$ cat src/rtl/loader_pkg.sv
// Shared types and constants for the sample loader: FSM state encoding and
// the bit positions of the player's CSR word.
package loader_pkg;

    typedef enum logic [2:0] {
        IDLE,
        HALT,
        FILL,
        ARM,
        POLL,
        CHECK,
        FINISH
    } state_t;

    // Player CSR bit positions.
    localparam int CSR_RESET_N = 0;
    localparam int CSR_DONE    = 1;
    localparam int CSR_IRQ     = 2;

    // CSR write word: only the reset_n bit is ever driven, all other bits stay 0.
    function automatic logic [31:0] csr_word(input logic reset_n);
        logic [31:0] w;
        w              = '0;
        w[CSR_RESET_N] = reset_n;
        return w;
    endfunction

endpackage

$ cat src/rtl/sample_loader.sv
// Upstream feeder for the qsys sample player. Holds the player in reset,
// streams samples into its buffer at consecutive addresses, releases reset,
// then polls the CSR done bit and pulses done_pulse when playback ends.
//
// Handshake: a sample transfers on any rising clk edge where s_valid and
// s_ready are both high; s_data must be stable while s_valid is high. s_ready
// is a registered output and never depends combinationally on s_valid.
//
// Every output is registered: strobes are set on the edge that enters the
// state which "owns" them, so they are high for exactly that state's cycle.
module sample_loader
    import loader_pkg::*;
#(
    parameter int timeBits    = 10,
    parameter int words_log_2 = 0,
    localparam int ADDR_W     = timeBits + words_log_2
) (
    input  logic              clk,
    input  logic              reset,
    input  logic              start,
    input  logic [ADDR_W:0]   length,
    input  logic              s_valid,
    output logic              s_ready,
    input  logic [31:0]       s_data,
    output logic              buffer_write,
    output logic [ADDR_W-1:0] buffer_address,
    output logic [31:0]       buffer_writedata,
    output logic              csr_write,
    output logic [31:0]       csr_writedata,
    output logic              csr_read,
    input  logic [31:0]       csr_readdata,
    output logic              busy,
    output logic              done_pulse,
    output state_t            state_dbg
);

    // A run of length 0 means a full buffer: 2**ADDR_W samples.
    localparam logic [ADDR_W:0] FULL = {1'b1, {ADDR_W{1'b0}}};
    localparam logic [ADDR_W:0] ONE  = {{ADDR_W{1'b0}}, 1'b1};

    state_t          state;
    logic [ADDR_W:0] cnt;
    logic [ADDR_W:0] len_m1;
    logic            seen_low;

    // Only the done bit of the CSR read word matters here.
    logic unused_csr_bits;
    assign unused_csr_bits = ^{csr_readdata[31:CSR_DONE+1], csr_readdata[CSR_DONE-1:0]};

    assign state_dbg = state;

    // Load-and-play sequencer: state, sample counter and all registered outputs.
    always_ff @(posedge clk) begin
        if (reset) begin
            state            <= IDLE;
            cnt              <= '0;
            len_m1           <= '0;
            seen_low         <= 1'b0;
            s_ready          <= 1'b0;
            buffer_write     <= 1'b0;
            buffer_address   <= '0;
            buffer_writedata <= '0;
            csr_write        <= 1'b0;
            csr_writedata    <= '0;
            csr_read         <= 1'b0;
            busy             <= 1'b0;
            done_pulse       <= 1'b0;
        end else begin
            // Strobes default low so each is a single-cycle pulse.
            buffer_write <= 1'b0;
            csr_write    <= 1'b0;
            csr_read     <= 1'b0;
            done_pulse   <= 1'b0;

            case (state)
                IDLE: begin
                    if (start) begin
                        len_m1        <= ((length == '0) ? FULL : length) - ONE;
                        cnt           <= '0;
                        // Hold the player in reset (also clears its irq).
                        csr_write     <= 1'b1;
                        csr_writedata <= csr_word(1'b0);
                        busy          <= 1'b1;
                        state         <= HALT;
                    end
                end

                HALT: begin
                    s_ready <= 1'b1;
                    state   <= FILL;
                end

                FILL: begin
                    if (s_valid && s_ready) begin
                        buffer_write     <= 1'b1;
                        buffer_address   <= cnt[ADDR_W-1:0];
                        buffer_writedata <= s_data;
                        cnt              <= cnt + ONE;
                        if (cnt == len_m1) begin
                            // Release the player in the same cycle as the last
                            // buffer write; the two buses are independent.
                            s_ready       <= 1'b0;
                            csr_write     <= 1'b1;
                            csr_writedata <= csr_word(1'b1);
                            seen_low      <= 1'b0;
                            state         <= ARM;
                        end
                    end
                end

                ARM: begin
                    csr_read <= 1'b1;
                    state    <= POLL;
                end

                POLL: begin
                    // Read data arrives during CHECK.
                    state <= CHECK;
                end

                CHECK: begin
                    if (!csr_readdata[CSR_DONE]) begin
                        seen_low <= 1'b1;
                        csr_read <= 1'b1;
                        state    <= POLL;
                    end else if (seen_low) begin
                        done_pulse <= 1'b1;
                        state      <= FINISH;
                    end else begin
                        // done=1 before any done=0 is stale from the previous run.
                        csr_read <= 1'b1;
                        state    <= POLL;
                    end
                end

                FINISH: begin
                    busy  <= 1'b0;
                    state <= IDLE;
                end

                default: begin
                    busy    <= 1'b0;
                    s_ready <= 1'b0;
                    state   <= IDLE;
                end
            endcase
        end
    end

endmodule

$ cat config.mk
export PLATFORM = asap7
export DESIGN_NAME = sample_loader
export DESIGN_NICKNAME = d
export VERILOG_FILES = /design/src/rtl/loader_pkg.sv /design/src/rtl/sample_loader.sv
export SDC_FILE = /design/constraint.sdc
export NUM_CORES = 1
export LEC_CHECK = 0
export BUFFER_PORTS_ARGS = -buffer_cell BUFx2_ASAP7_75t_R
export CORE_ASPECT_RATIO = 0.75
export CORE_MARGIN = 3
export CORE_UTILIZATION = 38
export CORNER = TC
export CTS_CLUSTER_SIZE = 14
export DETAILED_ROUTE_END_ITERATION = 6
export HOLD_SLACK_MARGIN = 3.0
export PLACE_DENSITY = 0.65
export SLEW_MARGIN = 40
export SYNTH_ARGS = -nofsm -noshare
export SYNTH_HDL_FRONTEND = slang
export SYNTH_SLANG_ARGS = --single-unit
export TNS_END_PERCENT = 5
$ cat constraint.sdc
# times in ps, capacitances in fF
create_clock -name clk -period 510 [get_ports clk]
set_input_delay 153 -clock clk [delete_from_list [all_inputs] [get_ports clk]]
set_output_delay 153 -clock clk [all_outputs]
set_load 5 [all_outputs]
After elaboration in Yosys (flattened, before gate mapping)
Cells that the tools add are included.
- add/sub/neg operators: 2
- equality and inequality tests: 11
- multiplexer cells: 30
- bitwise operators: 5
- reductions and logical operators: 17
- operators by type and width (kind ; count):
    $mux W32 ; 3
    $pmux W32 S2 ; 1
    $mux W11 ; 3
    $pmux W11 S2 ; 1
    $pmux W3 S6 ; 1
    $add A11 B1 Y11 const B ; 1
    $eq A11 B11 Y1 ; 1
    $logic_not A11 Y1 ; 1
    $mux W1 ; 11
    $sub A11 B1 Y11 const B ; 1
    $reduce_or A5 Y1 ; 2
    $eq A3 B3 Y1 const B ; 3
    $mux W3 ; 3
    $reduce_and A3 Y1 ; 3
    $ne A2 B2 Y1 const B ; 4
    $pmux W1 S2 ; 4
    $reduce_and A4 Y1 ; 2
    $eq A3 B2 Y1 const B ; 2
    $reduce_and A2 Y1 ; 3
    $not A1 Y1 ; 5
    $mux W2 ; 2
    $reduce_bool A2 Y1 ; 2
    $eq A3 B1 Y1 const B ; 1
    $logic_not A3 Y1 ; 1
    other kinds (4) ; 4
- flip-flop bits (word level): 106
- input port bits: 79
- output and inout bits: 83
- word-level logic and storage cells: 78

Longest topological paths before layout
Gate-level depths: netlist (run 1).
- depth after elaboration: 4
- gate-level depth with buffers: 7
- depth with buffers taken out: 5

Worst setup path after synthesis (run 1)
OpenSTA, ideal clock, no wires.
- kind: input-to-reg
- start: in length[4]
- end: reg len_m1[10]
- library setup time: 5.7 ps
- arrival: 346.2 ps
- required time: 504.3 ps
- setup slack: 158.1 ps
- stages: 5
- buffers on the path: 0
- path through: OR5x1 OR4x1 OR2x2 OA211x2 OA21x2
- cells in the longest elaborated chain, start to end: 3
- RTL lines (element ; line ; source):
    from (decl) ; sample_loader.sv:21 ; input logic [ADDR_W:0] length,
    $logic_not A11 Y1 ; sample_loader.sv:78 ; len_m1 <= ((length == '0) ? FULL : length) - ONE;
    $mux W11 * ; sample_loader.sv:78 ;
    $sub A11 B1 Y11 * ; sample_loader.sv:78 ;
    to (signal assigned) ; sample_loader.sv:78 ;
    to (decl) ; sample_loader.sv:43 ; logic [ADDR_W:0] len_m1;
Every way passes the cells marked *; elsewhere a longest branch is shown, timed or not.
A chain may end at the register's enable or synchronous reset.

Final worst setup path (run 1)
- start: reg state[1], in the netlist state_dbg[1]
- end: out state_dbg[1]
- RTL lines (element ; line ; source):
    from (decl) ; sample_loader.sv:41 ; state_t state;
    from (signal assigned) ; sample_loader.sv:55 ; state <= IDLE;
    from (signal assigned) ; sample_loader.sv:84 ; state <= HALT;
    from (signal assigned) ; sample_loader.sv:90 ; state <= FILL;
    to (decl) ; sample_loader.sv:34 ; output state_t state_dbg
No word-level cell between the ends.

==> results of run 1 <==
state kept, by name (all words and copies together) (netlist names):
register,flops
buffer_address,10
buffer_write,1
buffer_writedata,32
busy,1
cnt,11
csr_read,1
csr_write,1
csr_writedata,1
done_pulse,1
len_m1,11
s_ready,1
seen_low,1
state_dbg,3
worst min-delay path by stage:
stage / end / cells past startpoint / from
finish: len_m1[2] / 1 / len_m1[2]
detailed placement: len_m1[2] / 1 / len_m1[2]
global placement: len_m1[2] / 1 / len_m1[2]
CTS: len_m1[2] / 1 / len_m1[2]
floorplan: len_m1[2] / 1 / len_m1[2]
global route: len_m1[2] / 1 / len_m1[2]
through the flow:
stage	cells	utilization	worst slack, ps
6_report	573	0.462	124
3_3_place_gp	558	0.448	132
5_1_grt	573	0.462	111
3_5_place_dp	558	0.448	129
4_1_cts	573	0.462	122
2_1_floorplan	441	-	158
layout make-up:
type / count / area share
Tap cell: 72 / 0.0348
Clock inverter: 3 / 0.00362
Inverter: 65 / 0.0476
Sequential cell: 75 / 0.362
Clock buffer: 12 / 0.0270
Timing Repair Buffer: 104 / 0.127
Tie cell: 31 / 0.0224
Multi-Input combinational cell: 211 / 0.376
kinds of logic (layout without fill, tap and decap cells):
group	count (synthesis)	after routing	share of synthesized area
xor gates and xnor gates	17	17	0.0526
AOI/OAI and AO/OA	93	93	0.210
buffers and inverters	124	184	0.140
other	1	31	0.000843
and+or+nand+nor	101	101	0.175
DFF	75	75	0.422
worst reg2reg max path: cells and delay by family, from the launching register on:
kind                   cells  stage delay [ps]
XOR/XNOR                   1               34
AO/OA/AOI/OAI              1               38
AND/OR/NAND/NOR            2               72
buffers and inverters      2               80
flip-flops                 1               95
metal layers:
metal / wire (um) / GRT usage
M7: 0 / 0
M6: 0 / 0
M5: 115 / 0.0259
M4: 175 / 0.0371
M3: 475 / 0.0750
M2: 496 / 0.0991
synthesized netlist by cell type:
library cell,instances
NAND2x1,16
AOI21x1,6
BUFx3,3
AO21x1,8
AND5x1,2
DFFHQNx1,75
AOI211x1,4
OR4x1,3
OA222x2,1
OR2x2,36
OA21x2,8
XNOR2x2,13
AND2x2,7
BUFx4f,1
INVx1,63
AND4x1,5
OA211x2,55
OR5x1,3
OAI22x1,1
XOR2x2,4
TIELOx1,1
OR3x1,10
AOI22x1,2
AND3x1,12
OAI21x1,8
BUFx2,55
INVx2,2
NOR2x1,7
power by group through the flow:
stage / Sequential (mW) / Combinational [mW] / Clock, mW
after floorplan: 0.201 / 0.0722 / 0
after CTS: 0.197 / 0.0815 / 0.126
after global placement: 0.204 / 0.0809 / 0
after global routing: 0.198 / 0.0861 / 0.131
after detailed placement: 0.204 / 0.0813 / 0
final: 0.197 / 0.0813 / 0.124
==> flow_summary.yaml, run 1 <==
run_status:
  status: "finished, final reports clean"
setup_path:
  r2r_end: "cnt[8]"
  endpoint: "state_dbg[1]"
  cp.required_ps: 357
  r2r_slack_ps: 188
  cp_slowest_cell: "DFFHQNx1"
  crit_chain: "INVx2 > BUFx2"
  cp-startpoint: "state_dbg[1]"
  critPathArrivalTime_ps: 233
  r2r_start: "state_dbg[1]"
  crit_cells: 2
  critPathBufInv: 2
  crit_type: "flip-flop to primary output"
  cp_max_fo: 13
  critPathMaxStageDelay_ps: 99
  start_kind: "flip-flop"
  reg2reg_depth: 6
  cp_top_family: "flip-flops"
  cp-end-kind: "primary output"
synthesis:
  netlist.area_leader.share: 0.422
  ys_types: 28
  ys_ff_latch: 75
  ys_seq_area_frac: 0.422
  avgSynthCellArea_um2: 0.126
  synthTopCellsByArea: "DFFHQNx1 (42%), OA211x2 (12%), BUFx2 (7.7%), OR2x2 (6.1%), INVx1 (5.3%)"
  netlist_area_um2: 51.9
  syn_inst: 411
  yosys.area.top_type: "DFFHQNx1"
  synth_warnings: 1
clock_tree:
  cts_num_sinks: 75
  cts_max_level: 3
  cts_tree: "done"
  cts-root-buf: "BUFx4"
  cts_setup_buffers: 0
  path_clk_slew_ps: 23
  cts_max_path_buffers: 2
  insertion_delay_ps: 64
  postCtsHoldBufs: 0
  numCtsBuffers: 9
  cts_resized: 0
floorplan:
  fp.dieArea_um2: 314
  fp.dieW_um: 19.5
  core_area_um2: 131
  initial_core_util: 0.397
  io_pins: 162
  die_y_um: 16.1
  num_rows: 36
power_and_ir_drop:
  p_sw_mw: 0.116
  switching_share: 0.288
  p_clk_frac: 0.309
  leakage_nw: 58.5
  power_mw: 0.402
  powerDensity_mw_per_mm2: 6660
  p_comb_frac: 0.202
  internal-power_mw: 0.286
  power_frac_seq: 0.490
  max-vdd-ir-drop_uv: 1720
drt:
  drt_iter0_drc: 89
  vias: 3615
  vias_per_cell: 6.31
  wl_um: 1260
  dr.pass1.iters: 4
  wl_per_cell_um: 2.20
  final_antenna_net_count: 0
  drc: 0
global_route:
  grt-ovfl-total: 0
  track_usage: 0.0475
  grt_pass1_vias: 3348
  grt_max_degree: 49
  grt_pass1_wl_um: 1890
timing:
  fmax_ghz: 2.59
  fin_crit_sh: 0.757
  rsz0062_at_grt: "no"
  setup_viol: 0
  worst-slew-pin-transition_ps: 114
  period_needed_ps: 386
  tns_ps: 0
  fin_skew_ps: 4.51
  slew_headroom: 0.644
  drv_slew: 0
  hold_slack_ps: 58.1
  finalHoldViolCount: 0
placed_design:
  port_buffers: 99
  dpl.hpwl_um: 1010
  placed_area_um2: 58.6
  gp_congestion: 0.536
hold_path:
  hold_path_class: "flip-flop to flip-flop"
layout:
  syn_to_final_growth_pct: 16.4
  n_antenna_cell: 0
  layout_commonest_cell: "BUFx2"
  multi_input_area_um2: 22.7
  num-nets-final: 576
  nFillCells: 650
  final_cell_mix: "BUFx2 (100), DFFHQNx1 (75), INVx1 (63)"
  drive_gt1_frac: 0.489
  regArea_um2: 21.9
  final_area_um2: 60.4
run:
  max_cap_violations: 0
Power figures use the tool's default switching activity.
==> run 2: changes to the inputs <==
==> constraint.sdc (replaced) <==
# times in ps, capacitances in fF
create_clock -name clk -period 365 [get_ports clk]
set_input_delay 109.5 -clock clk [delete_from_list [all_inputs] [get_ports clk]]
set_output_delay 109.5 -clock clk [all_outputs]
set_load 5 [all_outputs]
==> flow_summary.yaml, run 2 (synthesis results as in run 1) <==
run_status:
  status: "finished, final reports clean"
setup_path:
  cp-end-kind: "primary output"
  cp_max_fo: 7
  critPathBufInv: 3
  critPathArrivalTime_ps: 209
  crit_type: "flip-flop to primary output"
  critPathMaxStageDelay_ps: 60
  crit_chain: "BUFx3 > INVx1 > BUFx2"
  start_kind: "flip-flop"
  reg2reg_depth: 5
  cp_top_family: "buffers and inverters"
  cp.required_ps: 256
  crit_cells: 3
  cp_slowest_cell: "DFFHQNx1"
timing:
  rsz0062_at_grt: "no"
  finalHoldViolCount: 0
  fmax_ghz: 3.14
  setup_viol: 0
  period_needed_ps: 318
  drv_slew: 0
  fin_crit_sh: 0.872
  slew_headroom: 0.700
  tns_ps: 0
  fin_skew_ps: 3.33
  worst-slew-pin-transition_ps: 95.9
hold_path:
  hold_path_class: "flip-flop to flip-flop"
  whs_path_depth: 1
layout:
  syn_to_final_growth_pct: 16.6
  num-nets-final: 583
  largest_register_ffs: 32
  final_area_um2: 60.5
  largest-register: "buffer_writedata"
  final_cell_mix: "BUFx2 (100), DFFHQNx1 (75), INVx1 (63)"
  biggestRegsByFlops: "buffer_writedata x32, cnt x11, len_m1 x11"
  utilization: 0.463
  drive_gt1_frac: 0.493
  n_antenna_cell: 0
  layout_commonest_cell: "BUFx2"
clock_tree:
  postCtsHoldBufs: 0
  insertion_delay_ps: 63
  path_clk_slew_ps: 21
  cts-root-buf: "BUFx4"
  cts_num_sinks: 75
  cts_resized: 0
  cts_max_path_buffers: 2
  numCtsBuffers: 9
  cts_setup_buffers: 0
  cts_max_level: 3
  cts_tree: "done"
global_route:
  grt_pass1_vias: 3434
  grt_pass1_wl_um: 1940
  grt-ovfl-total: 0
  grt_max_degree: 44
  track_usage: 0.0487
drt:
  final_antenna_net_count: 0
  vias: 3721
  vias_per_cell: 6.45
  wl_um: 1280
  wl_per_cell_um: 2.21
  dr.pass1.iters: 4
  drc: 0
  drt_iter0_drc: 110
power_and_ir_drop:
  powerDensity_mw_per_mm2: 8670
  max-vdd-ir-drop_uv: 2050
  leakage_nw: 58.9
placed_design:
  gp_congestion: 0.544
  port_buffers: 99
  placed_area_um2: 59.3
  dpl.hpwl_um: 1030
floorplan:
  initial_core_util: 0.397
  io_pins: 162
  fp.dieArea_um2: 314
  die_y_um: 16.1
  fp.dieW_um: 19.5
  num_rows: 36
  core_area_um2: 131
run:
  max_cap_violations: 0
## run 2: area by class of cell
type / instances / area (um^2)
flip-flops and latches: 75 / 21.9
well taps: 72 / 2.10
clock buffers: 12 / 1.22
fillers: 700 / 70.2
inverters: 65 / 2.87
repair buffers: 111 / 8.38
multi-input cells: 211 / 22.7
tie cells: 31 / 1.36
## run 2: path summary, 6_finish.rpt
path / from / end / slack (ps)
max reg2reg: state_dbg[1] / buffer_writedata[6] / 67
max: state_dbg[0] / state_dbg[0] / 47
min: len_m1[2] / len_m1[2] / 60
min reg2reg: len_m1[2] / len_m1[2] / 60
## run 2: per-layer routing
layer	routed length, um	GRT usage	vias to the layer above	part of all wire
M2	517	0.105	1930	0.41
M3	469	0.0751	235	0.37
M6	0	0	0	0
M7	0	0	-	0
M4	174	0.0363	83	0.14
M1	-	-	1473	-
M5	114	0.0265	0	0.089
## run 2: worst reg2reg max path: stages, from the launching register on
cell and delay (ps):
DFFHQNx1 73, BUFx3 38, OR4x1 70, BUFx6f 45
OR2x2 33, OA211x2 34
## run 2: report_power, final
part,switching (mW),internal (mW)
logic,0.0698,0.0503
clock network,0.0746,0.0571
registers,0.00829,0.265
total,0.153,0.372
## run 2: through the flow
step	hold slack [ps]	std cells	total power [mW]	setup slack, ps
3_3_place_gp	59.2	565	0.402	43.9
6_report	59.8	577	0.525	46.8
4_1_cts	59.9	577	0.528	44.2
2_1_floorplan	56.5	441	0.382	56.6
5_1_grt	62.5	577	0.543	35.2
3_5_place_dp	59.7	565	0.403	42.3
==> run 3: changes to the inputs <==
--- a/config.mk
+++ b/config.mk
@@ -8,12 +8,12 @@
 export BUFFER_PORTS_ARGS = -buffer_cell BUFx2_ASAP7_75t_R
 export CORE_ASPECT_RATIO = 0.75
 export CORE_MARGIN = 3
-export CORE_UTILIZATION = 38
+export CORE_UTILIZATION = 40
 export CORNER = TC
 export CTS_CLUSTER_SIZE = 14
 export DETAILED_ROUTE_END_ITERATION = 6
 export HOLD_SLACK_MARGIN = 3.0
-export PLACE_DENSITY = 0.65
+export PLACE_DENSITY = 0.68
 export SLEW_MARGIN = 40
 export SYNTH_ARGS = -nofsm -noshare
 export SYNTH_HDL_FRONTEND = slang
==> flow_summary.yaml, run 3 (synthesis results as in run 1) <==
clock_tree:
  cts_max_path_buffers: 2
  cts-root-buf: "BUFx4"
  cts_num_sinks: 75
  path_clk_slew_ps: 23
  insertion_delay_ps: 63
  postCtsHoldBufs: 0
  numCtsBuffers: 9
  cts_resized: 0
  cts_tree: "done"
  cts_max_level: 3
  cts_setup_buffers: 0
run:
  max_cap_violations: 0
setup_path:
  crit_type: "flip-flop to primary output"
  cp.required_ps: 256
  critPathArrivalTime_ps: 225
  cp_max_fo: 11
  cp-end-kind: "primary output"
  start_kind: "flip-flop"
power_and_ir_drop:
  p_clk_frac: 0.318
  leakage_nw: 59.7
  p_comb_frac: 0.207
  power_frac_seq: 0.475
  power_mw: 0.574
  p_sw_mw: 0.163
  max-vdd-ir-drop_uv: 2460
  powerDensity_mw_per_mm2: 9420
  switching_share: 0.284
  internal-power_mw: 0.411
timing:
  hold_slack_ps: 59.4
  drv_slew: 0
  finalHoldViolCount: 0
  setup_viol: 0
  rsz0062_at_grt: "no"
  fin_ws_ps: 30.3
  period_needed_ps: 335
  fmax_ghz: 2.99
  slew_headroom: 0.665
  worst-slew-pin-transition_ps: 107
  fin_skew_ps: 3.96
  fin_crit_sh: 0.917
  tns_ps: 0
placed_design:
  dp_slack_ps: 40.0
  gp_congestion: 0.541
  dpl.hpwl_um: 1020
  port_buffers: 99
  placed_area_um2: 59.0
drt:
  final_antenna_net_count: 0
  wl_per_cell_um: 2.23
  wl_um: 1280
  drc: 0
  drt_iter0_drc: 126
  vias: 3716
  dr.pass1.iters: 4
  vias_per_cell: 6.45
floorplan:
  num_rows: 35
  core_area_um2: 124
  fp.dieArea_um2: 304
  initial_core_util: 0.418
  die_y_um: 15.9
  fp.dieW_um: 19.1
  io_pins: 162
global_route:
  grt_max_degree: 44
  grt-ovfl-total: 0
  grt_pass1_vias: 3365
  grt_pass1_wl_um: 1880
  track_usage: 0.0498
run_status:
  status: "finished, final reports clean"
layout:
  largest-register: "buffer_writedata"
  num-nets-final: 580
  biggestRegsByFlops: "buffer_writedata x32, cnt x11, len_m1 x11"
  final_area_um2: 61.0
  largest_register_ffs: 32
  final_cell_mix: "BUFx2 (100), DFFHQNx1 (75), INVx1 (63)"
  nFillCells: 682
  syn_to_final_growth_pct: 17.5
  layout_commonest_cell: "BUFx2"
  n_antenna_cell: 0
  drive_gt1_frac: 0.494
hold_path:
  hold_path_class: "flip-flop to flip-flop"
-- run 3: stage by stage --
step	util	std cells
finish	0.492	576
global route	0.492	576
CTS	0.492	576
detailed placement	0.475	560
global placement	0.475	560
floorplan	-	441
-- run 3: worst paths after layout --
path                 from              endpoint  slack (ps)  depth (start not counted)
min reg2reg     len_m1[2]             len_m1[2]          59                          1
max          state_dbg[2]          state_dbg[2]          30                          2
min             len_m1[2]             len_m1[2]          59                          1
max reg2reg  state_dbg[2]  buffer_writedata[15]          71                          5
-- run 3: power groups by stage --
stage,combinational [mW],clock (mW),sequential [mW]
final,0.119,0.183,0.273
after global routing,0.125,0.193,0.274
after CTS,0.119,0.186,0.273
after detailed placement,0.118,0,0.283
after global placement,0.117,0,0.283
after floorplan,0.101,0,0.281
-- run 3: worst max-delay path, cell delays in order (launching register included) --
cell,delay [ps]
DFFHQNx1,87
INVx1,36
BUFx2,38
-- run 3: layout make-up --
type / instances / area (um^2) / area share
well taps: 70 / 2.04 / 0.0335
multi-input cells: 211 / 22.7 / 0.372
clock inverters: 2 / 0.146 / 0.00239
clock buffers: 14 / 1.87 / 0.0306
inverters: 65 / 2.87 / 0.0471
tie cells: 31 / 1.36 / 0.0222
flip-flops and latches: 75 / 21.9 / 0.359
repair buffers: 108 / 8.12 / 0.133
-- run 3: metal layers --
| layer | vias to the layer above | routed length, um | GRT usage |
|---|---|---|---|
| M1 | 1471 | - | - |
| M2 | 1913 | 515 | 0.107 |
| M3 | 256 | 471 | 0.0792 |
| M4 | 76 | 174 | 0.0343 |
| M5 | 0 | 121 | 0.0264 |
| M6 | 0 | 0 | 0 |
| M7 | - | 0 | 0 |
